$ cat src/rtl/gpc_4t_thread_sched.sv
// Four-thread round-robin fetch scheduler with per-thread PCs, redirect and per-thread PC reset.
// Optional PC range checking is built in when GPC_4T_PC_RANGE_CHECK_EN is defined.
module gpc_4t_thread_sched #(
  parameter logic [31:0] RST_PC = 32'h0000_0000
) (
  input  logic             QClk,
  input  logic             RstQnnnH,
  input  logic [3:0]       EnPc,
  input  logic [3:0]       RstPc,
  input  logic             StallQ100H,
  input  logic             RedirectValid,
  input  logic [1:0]       RedirectThread,
  input  logic [31:0]      RedirectPc,
  output logic [31:0]      PcQ100H,
  output logic [1:0]       ThreadQ100H,
  output logic             ValidQ100H,
  output logic [3:0][31:0] ThreadPc,
  output logic [3:0]       PcExpt
);

  logic [3:0][31:0] pc_q, pc_d;
  logic [1:0]       last_q, last_d;
  logic [3:0]       cand;
  logic [1:0]       sel;
  logic [1:0]       idx;
  logic             found;
  logic             issue_ok;
  logic             bad_pc;
  logic             fire;

`ifdef GPC_4T_PC_RANGE_CHECK_EN
  logic [3:0] expt_q, expt_d;

  // A flagged thread drops out of arbitration so the others keep issuing.
  assign cand   = EnPc & ~RstPc & ~expt_q;
  assign bad_pc = (|pc_q[sel][21:12]) || (pc_q[sel][23:22] != 2'b00);
  assign PcExpt = expt_q;
`else
  assign cand   = EnPc & ~RstPc;
  assign bad_pc = 1'b0;
  assign PcExpt = '0;
`endif

  // Search order LastQ+1, +2, +3, then LastQ itself.
  always_comb begin
    found = 1'b0;
    sel   = last_q;
    idx   = last_q;
    for (int unsigned k = 1; k <= 4; k++) begin
      idx = last_q + 2'(k);
      if (!found && cand[idx]) begin
        found = 1'b1;
        sel   = idx;
      end
    end
  end

  assign issue_ok    = found && !StallQ100H;
  assign fire        = issue_ok && !bad_pc;
  assign ValidQ100H  = fire;
  assign ThreadQ100H = fire ? sel : last_q;
  assign PcQ100H     = pc_q[ThreadQ100H];
  assign ThreadPc    = pc_q;

  always_comb begin
    pc_d   = pc_q;
    last_d = last_q;
    if (fire) begin
      pc_d[sel] = pc_q[sel] + 32'd4;
      last_d    = sel;
    end
    if (RedirectValid) pc_d[RedirectThread] = RedirectPc;
    for (int unsigned n = 0; n < 4; n++) begin
      if (RstPc[n]) pc_d[n] = RST_PC;
    end
  end

`ifdef GPC_4T_PC_RANGE_CHECK_EN
  always_comb begin
    expt_d = expt_q;
    if (issue_ok && bad_pc) expt_d[sel] = 1'b1;
    expt_d = expt_d & ~RstPc;
  end

  always_ff @(posedge QClk) begin
    if (RstQnnnH) expt_q <= '0;
    else          expt_q <= expt_d;
  end
`endif

  always_ff @(posedge QClk) begin
    if (RstQnnnH) begin
      pc_q   <= {4{RST_PC}};
      last_q <= 2'd3;
    end else begin
      pc_q   <= pc_d;
      last_q <= last_d;
    end
  end

endmodule

$ cat config.mk
export PLATFORM = ihp-sg13g2
export DESIGN_NAME = gpc_4t_thread_sched
export DESIGN_NICKNAME = d
export VERILOG_FILES = /design/src/rtl/gpc_4t_thread_sched.sv
export SDC_FILE = /design/constraint.sdc
export NUM_CORES = 1
export LEC_CHECK = 0
export BUFFER_PORTS_ARGS = -buffer_cell sg13g2_buf_2
export CORE_UTILIZATION = 40
export DETAILED_ROUTE_END_ITERATION = 7
export HOLD_SLACK_MARGIN = 0.15
export PLACE_DENSITY = 0.62
export SLEW_MARGIN = 20
export SYNTH_ARGS = -nofsm -noshare
export SYNTH_HDL_FRONTEND = slang
export SYNTH_SLANG_ARGS = --single-unit
$ cat constraint.sdc
create_clock -name QClk -period 12.8 [get_ports QClk]
set_input_delay 3.84 -clock QClk [delete_from_list [all_inputs] [get_ports QClk]]
set_output_delay 3.84 -clock QClk [all_outputs]
set_load 0.1 [all_outputs]
==> results of run 1 <==
how the worst min path moves through the flow:
| stage | endpoint |
|---|---|
| finish | ThreadPc[64] |
| global route | ThreadPc[96] |
| CTS | ThreadPc[96] |
| detailed placement | ThreadPc[65] |
| global placement | ThreadPc[1] |
| floorplan | ThreadPc[32] |
registers in the layout, summed over array words and instances (netlist names):
name,count
ThreadPc,128
last_q,2
where the power goes:
part / internal [mW] / switching [mW]
clock: 0.370 / 0.158
sequential: 0.563 / 0.0103
combinational: 0.0900 / 0.135
total: 1.02 / 0.303
metrics by stage:
step           hold WS (ns)  std cells  utilization, %  cell area (sq um)  setup WS [ns]
2_1_floorplan        0.5555       1132               -              17460          2.924
3_3_place_gp         0.3071       1339           47.34              19210          2.843
3_5_place_dp         0.3063       1339           47.34              19210          2.751
4_1_cts              0.3198       1390           51.07              20730          2.748
5_1_grt              0.3370       1390           51.07              20730          2.600
6_report             0.3159       1390           51.07              20730          2.815
routing by layer:
| layer | share of wire (%) | wire length [microns] |
|---|---|---|
| Metal5 | 0.049 | 25 |
| Metal4 | 4.7 | 2379 |
| Metal3 | 49 | 24820 |
| Metal2 | 47 | 23750 |
layout make-up:
class | instances | area [sq um] | area share (%)
Sequential cell | 130 | 6369 | 30.73
Clock buffer | 49 | 1504 | 7.257
Tie cell | 134 | 972.5 | 4.692
Timing Repair Buffer | 308 | 2613 | 12.61
Clock inverter | 2 | 10.89 | 0.05253
Multi-Input combinational cell | 757 | 9203 | 44.40
Inverter | 10 | 54.43 | 0.2626
cell families (layout without fill, tap and decap cells):
family                    count (synthesis)  in the layout
muxes                                    90             90
xor gates and xnor gates                 30             30
buffers and inverters                   111            369
and+or+nand+nor                         399            399
AOI/OAI and AO/OA                       238            238
other                                     2            134
DFF                                     130            130
worst reg2reg max path, stage by stage, from the launching register on:
cell,delay (ns)
dfrbpq_1,0.26
nand2b_1,0.11
nand3_1,0.14
nand2_2,0.09
nand2b_1,0.16
buf_1,0.36
buf_1,0.35
buf_1,0.42
mux4_1,0.32
nand3b_1,0.39
nor4_2,0.35
xor2_1,0.23
a221oi_1,0.19
nor2_1,0.06
synth_stat cells (all sizes together), types with 15 or more instances:
cell type / count
a21oi: 80
and2: 20
buf: 101
xnor2: 16
a22oi: 15
and3: 39
mux2: 25
nor2: 113
mux4: 65
a221oi: 31
nand2: 116
nand3: 35
dfrbpq: 130
o21ai: 110
==> run metrics, run 1 <==
Antenna Nets Post-Route 0; CP Buf/Inv Count 5; Total GRT Usage about 12%; Max clock buf depth 3; Well-Tap Cells 0; Metal2 Usage GRT 26.03%; FP Rows 53; largest net degree at the start of global routing 17; sequential fraction of the synthesis area approximately two fifths; XOR/XNOR Fraction of Synth Area 2.639%; Cell Chain, Critical Path buf_2 -> nor2b_1 -> nor4_1 -> nor2_1 -> buf_1 -> nor2_1 -> a21oi_1 -> buf_1 -> buf_1 -> mux4_1 -> buf_2; final setup skew between 0.004 and 0.005 ns; final period utilization between 70% and 80%; Post-Route Setup TNS 0 ns; RSZ-0062 raised after global routing no; Stages on worst setup path 11; crit-path most repeated cell buf_1; htree depth 5; final hold violation count 0; Final Critical Period approximately 10 ns; setup violators final 0; CP Capture Point PcQ100H[26]; clk sinks 130; status finished, violations left; initial antenna violation count 0; Mapped Avg Cell Area 16.50 sq um; worst relative slew slack 76.35%; RR Endpoint ThreadPc[121]; combinational family with the most area after synthesis simple AND/OR/NAND/NOR gates; first-pass GRT wire length approximately 74000 microns; crit path DAT about 6.2 ns; Slowest Stage Delay on Critical Path 0.40 ns; P&R area growth vs syn 25.60%; diode count 0; Max-Cap Viols 0; Pwr Total between 1 and 1.5 mW; WS Path Type input port to output port; largest area contributor in the netlist dfrbpq_1; r2r setup slk between 9 and 10 ns; crit start category input port; most used routing layer Metal2; clk slew on worst S/H paths ~0.020 ns; PortBufs 208; routed vias/inst ~6.5; via count 9078; Data required, critical path 8.96 ns; I/O pin cnt around 210; postcts setup bufs 0; worst hold path cell count 2; drt pass-1 iters 4; max-fanout violation count 1; NumNets Final 1436; drc violations 0; Die Area 56700 sq um; top_reg_cell synth dfrbpq_1; Die Y approximately 240 microns; FMAX between 100 and 150 MHz; Worst Setup SP EnPc[2]; Die Wd 238.1 microns; post-synth cell types 36; most frequent cells in the layout buf_2 (208), dfrbpq_1 (130), tiehi (130), nand2_1 (115), nor2_1 (112); commonest non-fill, non-tap cell in the layout buf_2; CP Max Fanout 8; Clock Root Buffer buf_8; power density over the cells between 60 and 70 nW/um^2; filler cell count about 2.4k; Iter 0 DRT Violations approximately 600; synthesized cell area about 17000 sq um; Max IR drop VDD between 0.001 and 0.0015 V; multiplexer area fraction after synthesis between 15 and 20%; Mapped Cells about 1.0k; hold path startpoint ThreadPc[64]; Worst path slowest cell a21oi_1; crit-path leading delay family buffers and inverters; dominant cells by area after synthesis dfrbpq_1 (39%), mux4_1 (15%), o21ai_1 (6.0%); post-synth top area share approximately two fifths; Worst-Margin Slew about 0.59 ns; worst r2r src last_q[1]; Core Footprint a little over 40000 sq um; CTS Buf Count 49; Metal4 Use GR less than 1%; DR WL/cell ~37 microns; Crit. End Element output port; CTS tree done; Reg2Reg Depth 13; Resized Gates After CTS 0; Detail Placement HPWL roughly 40000 microns; vias in the first global route 9220; clock latency on the worst-skew pair 0.37 ns; total leakage power 1345 nW; hold buffer count at CTS 0; Syn. warnings 1; Initial Util between 40 and 50%; violated checks fanout limit; Compound-Gate Fraction of Synth Area 14.31%; hold crit path type flop to flop; routability cong. around 0.57; number of synthesized register bits between 100 and 150; gr ovfl total 0; Metal3 global-route usage about a fifth; Simple-Gate Fraction of Synth Area between 20% and 30%; layout cell share with drive strength beyond 1 between 10% and 20%; drt total wl around 51000 microns; count of final max-slew check failures 0
No activity file was read; power rests on OpenSTA's default activity.
==> run 2, diff against run 1 <==
clock period = 10.1 ns   (was 12.8 ns; I/O delays follow)
==> run metrics, run 2 (synthesis results as in run 1) <==
worst hold path cell count 2; Post-Route Setup TNS 0 ns; I/O pin cnt 213; setup violators final 0; P&R area growth vs syn 25.65%; layout cell share with drive strength beyond 1 between 10% and 20%; Max clock buf depth 3; Reg2Reg Depth 14; final period utilization ~80%; worst relative slew slack roughly 65%; routability cong. 0.5687; Total GRT Usage between 10 and 15%; clk sinks between 100 and 150; Initial Util 40.66%; Metal3 global-route usage 20.09%; routed vias/inst roughly 6.5; Max IR drop VDD between 0.001 and 0.0015 V; drt pass-1 iters 5; hold crit path type flop to flop; Worst-Margin Slew roughly 0.88 ns; total leakage power roughly 1300 nW; htree depth 5; fin util between 50% and 60%; max reg flops ~130; placed instance area roughly 19000 sq um; most used routing layer Metal2; drt total wl 50760 microns; Metal4 Use GR 0.3654%; commonest non-fill, non-tap cell in the layout buf_2; FP Rows between 50 and 60; Die Y 238.1 microns; postcts setup bufs 0; Max-Cap Viols 0; Final Critical Period 8.274 ns; Die Area ~57000 sq um; CP Max Fanout 8; Detail Placement HPWL between 30000 and 40000 microns; drc violations 0; Metal2 Usage GRT about a quarter; initial antenna violation count 0; PortBufs between 200 and 250; Core Footprint ~40000 sq um; Crit. End Element output port; crit path DAT between 5 and 6 ns; diode count 0; most frequent cells in the layout buf_2 (209), dfrbpq_1 (130), tiehi (130), nand2_1 (115), nor2_1 (112); Die Wd around 240 microns; power density over the cells a little over 80 nW/um^2; FMAX 120.9 MHz; final setup skew ~0.0048 ns; Antenna Nets Post-Route 0; crit start category input port; first-pass GRT wire length between 70000 and 80000 microns; final hold violation count 0; RSZ-0062 raised after global routing no; CTS Buf Count 49; hold buffer count at CTS 0; CTS tree done; Finished Cell Area 20740 sq um; Resized Gates After CTS 0; count of final max-slew check failures 0; largest net degree at the start of global routing 17; violated checks fanout limit; Clock Root Buffer buf_8; DR WL/cell between 30 and 40 microns; gr ovfl total 0; NumNets Final 1437; WS Path Type input port to output port; Data required, critical path 7.07 ns; Iter 0 DRT Violations ~640; via count roughly 9k; Well-Tap Cells 0; status finished, violations left; vias in the first global route 9147; clock latency on the worst-skew pair roughly 0.37 ns; clk slew on worst S/H paths approximately 0.02 ns; max-fanout violation count 1
==> run 2: cell count changes in the layout (fill, tap and decap cells not counted), sizes merged <==
cell and change:
buf +1
==> run 2: final cells by class <==
cell class / instances / area, sq um
tie cells: 134 / 972.5
clock inverters: 2 / 10.89
inverters: 10 / 54.43
clock buffers: 49 / 1504
multi-input cells: 757 / 9203
flip-flops and latches: 130 / 6369
fillers: 2390 / 19850
repair buffers: 309 / 2622
==> run 2: per-stage QoR <==
step | std cells | worst slack [ns] | hold slack (ns) | total power, mW
global placement | 1340 | 1.770 | 0.3088 | 1.014
global route | 1391 | 1.605 | 0.3384 | 1.726
CTS | 1391 | 1.733 | 0.3206 | 1.682
floorplan | 1132 | 1.844 | 0.5555 | 0.9518
detailed placement | 1340 | 1.745 | 0.3068 | 1.016
finish | 1391 | 1.826 | 0.3157 | 1.683
==> run 2: final timing paths <==
path | to | slack (ns) | from
hold reg to reg | ThreadPc[0] | 0.32 | ThreadPc[0]
setup reg to reg | ThreadPc[121] | 6.67 | last_q[1]
setup / recovery | PcQ100H[2] | 1.83 | EnPc[3]
hold / removal | ThreadPc[0] | 0.32 | ThreadPc[0]
==> run 2: worst max-delay path, stage by stage <==
cell and delay, ns:
buf_2 0.05, nor2b_2 0.16, nand2_1 0.10, a21oi_1 0.13, nand2_1 0.19, a21oi_1 0.56, buf_1 0.28, buf_2 0.25
mux4_1 0.28, buf_2 0.20
==> run 2: report_power, final <==
part | switching [mW] | total, mW | internal [mW]
clock | 0.200 | 0.670 | 0.469
combinational | 0.171 | 0.286 | 0.114
sequential | 0.0126 | 0.727 | 0.714
total | 0.384 | 1.68 | 1.30
==> run 2: per-layer routing <==
| metal | part of all wire, % | wire length (microns) |
|---|---|---|
| Metal5 | 0.12 | 59 |
| Metal4 | 4.5 | 2293 |
| Metal3 | 48 | 24530 |
| Metal2 | 47 | 23880 |
==> run 3, diff against run 2 <==
ABC_AREA = 1   (was not set)
PLACE_DENSITY = 0.66   (was 0.62)
clock period = 7.36 ns   (was 10.1 ns; I/O delays follow)
==> run metrics, run 3 <==
Antenna Nets Post-Route 0; crit start category input port; CP Max Fanout 8; dominant cells by area after synthesis dfrbpq_1 (43%), a21oi_1 (10%), o21ai_1 (7.7%); initial antenna violation count 0; Iter 0 DRT Violations 765; clk slew on worst S/H paths approximately 0.020 ns; most frequent cells in the layout buf_2 (209), a21oi_1 (167), dfrbpq_1 (130), tiehi (130); largest area contributor in the netlist dfrbpq_1; Core Footprint roughly 36000 sq um; via count 9460; diode count 0; Mapped Cells between 1k and 1.5k; sequential fraction of the synthesis area 43.04%; hold buffer count at CTS 0; crit-path most repeated cell buf_1; clock latency on the worst-skew pair 0.37 ns; Data required, critical path 5.15 ns; multi-input logic area between 7000 and 8000 sq um; synthesized cell area 14800 sq um; top_reg_cell synth dfrbpq_1; worst r2r src last_q[0]; worst relative slew slack 72.88%; first-pass GRT wire length approximately 70000 microns; crit path DAT ~4.5 ns; fin worst setup slack between 0.6 and 0.7 ns; drt pass-1 iters 5; postcts setup bufs 0; placed instance area 17700 sq um; gr ovfl total 0; commonest non-fill, non-tap cell in the layout buf_2; final hold violation count 0; Max IR drop VDD between 0.004 and 0.005 V; clk sinks 130; largest net degree at the start of global routing 17; Detail Placement HPWL between 30000 and 40000 microns; DR WL/cell around 33 microns; routed vias/inst around 6.4; Seq. cell area between 6000 and 7000 sq um; FP Rows 50; routability cong. around 0.54; Die Y ~230 microns; htree depth 5; CTS tree done; NumNets Final 1517; max reg flops approximately 130; P&R area growth vs syn 29.88%; vias in the first global route roughly 9.1k; final period utilization approximately 90%; Max-Cap Viols 0; Slowest Stage Delay on Critical Path 0.28 ns; violated checks fanout limit; max-fanout violation count 1; filler cell count approximately 2.2k; hold crit path type flop to flop; post-synth top area share between 40% and 50%; Worst Setup SP RstPc[3]; drc violations 0; I/O pin cnt ~210; hold path startpoint ThreadPc[109]; count of final max-slew check failures 0; layout cell share with drive strength beyond 1 19.99%; Clock Root Buffer buf_8; Initial Util between 40 and 50%; Resized Gates After CTS 0; post-synth cell types 32; Mapped Avg Cell Area approximately 14 sq um; pre-CTS WS between 0.6 and 0.7 ns; CTS Buf Count between 40 and 50; Worst-Margin Slew roughly 0.68 ns; Total GRT Usage 12.08%; setup violators final 0; number of synthesized register bits 130; total leakage power approximately 1200 nW; Cell Chain, Critical Path buf_2 -> inv_2 -> nand2_1 -> o21ai_1 -> nand2_1 -> nand2_2 -> a21oi_2 -> xnor2_1 -> nand2b_1 -> nand2_1 -> buf_1 -> buf_1 -> buf_1 -> buf_1 -> a21oi_1 -> a22oi_1 -> buf_2; status finished, violations left; Post-Route Setup TNS 0 ns; Well-Tap Cells 0; cell with the most instances after synthesis a21oi_1; Pwr Total slightly below 3 mW; Syn. warnings 1; Finished Cell Area a little under 20000 sq um; Max clock buf depth 3; Worst path slowest cell xnor2_1; Crit. End Element output port; FMAX about 150 MHz; PortBufs 208; final setup skew around 0.0051 ns; Die Area between 50000 and 60000 sq um; Die Wd between 200 and 250 microns; WS Path Type input port to output port; power density over the cells 155.2 nW/um^2; drt total wl between 40000 and 50000 microns; Final Critical Period around 6.7 ns; RSZ-0062 raised after global routing no; Commonest cells post-synth a21oi_1 (167), dfrbpq_1 (130), o21ai_1 (125)
## run 3: routing by layer
layer	vias to the layer above	global-route usage, %	wire length [microns]
Metal3	518	19.51	21460
Metal4	15	0.5836	4044
Metal1	4542	-	-
Metal2	4385	29.24	22380
Metal5	-	0	142
## run 3: area by class of cell
class	count	share of cell area, %
clock inverters	2	0.05664
multi-input cells	717	36.48
tie cells	134	5.060
clock buffers	49	7.826
repair buffers	311	13.72
flip-flops and latches	130	33.14
inverters	128	3.729
## run 3: cells by family after synthesis
kind of cell	synth area share [%]
other	0.09811
DFF	43.04
AOI/OAI and AO/OA	31.66
xor gates and xnor gates	2.158
and+or+nand+nor	13.55
buffers and inverters	9.492
## run 3: where the power goes
part	total (mW)	internal, mW	switching (mW)
sequential	1.07	1.03	0.0413
combinational	1.01	0.188	0.818
clock	0.910	0.644	0.265
total	2.98	1.86	1.12
## run 3: final timing paths
kind / endpoint / slack, ns / cells after the start
min reg2reg: ThreadPc[109] / 0.33 / 2
max: PcQ100H[16] / 0.65 / 17
max reg2reg: ThreadPc[126] / 3.15 / 22
min: ThreadPc[109] / 0.33 / 2
## run 3: worst max-delay path: cells and delay by family
kind,cells,cell delay [ns]
buf+inv,7,1.10
simple gates,5,0.49
compound gates,4,0.41
xor+xnor,1,0.28
## run 3: metrics by stage
stage	utilization (%)	hold slack (ns)	std cells
2_1_floorplan	-	0.5758	1194
3_3_place_gp	48.79	0.3186	1420
3_5_place_dp	48.79	0.3205	1420
4_1_cts	52.96	0.3281	1471
5_1_grt	52.96	0.3451	1471
6_report	52.96	0.3270	1471
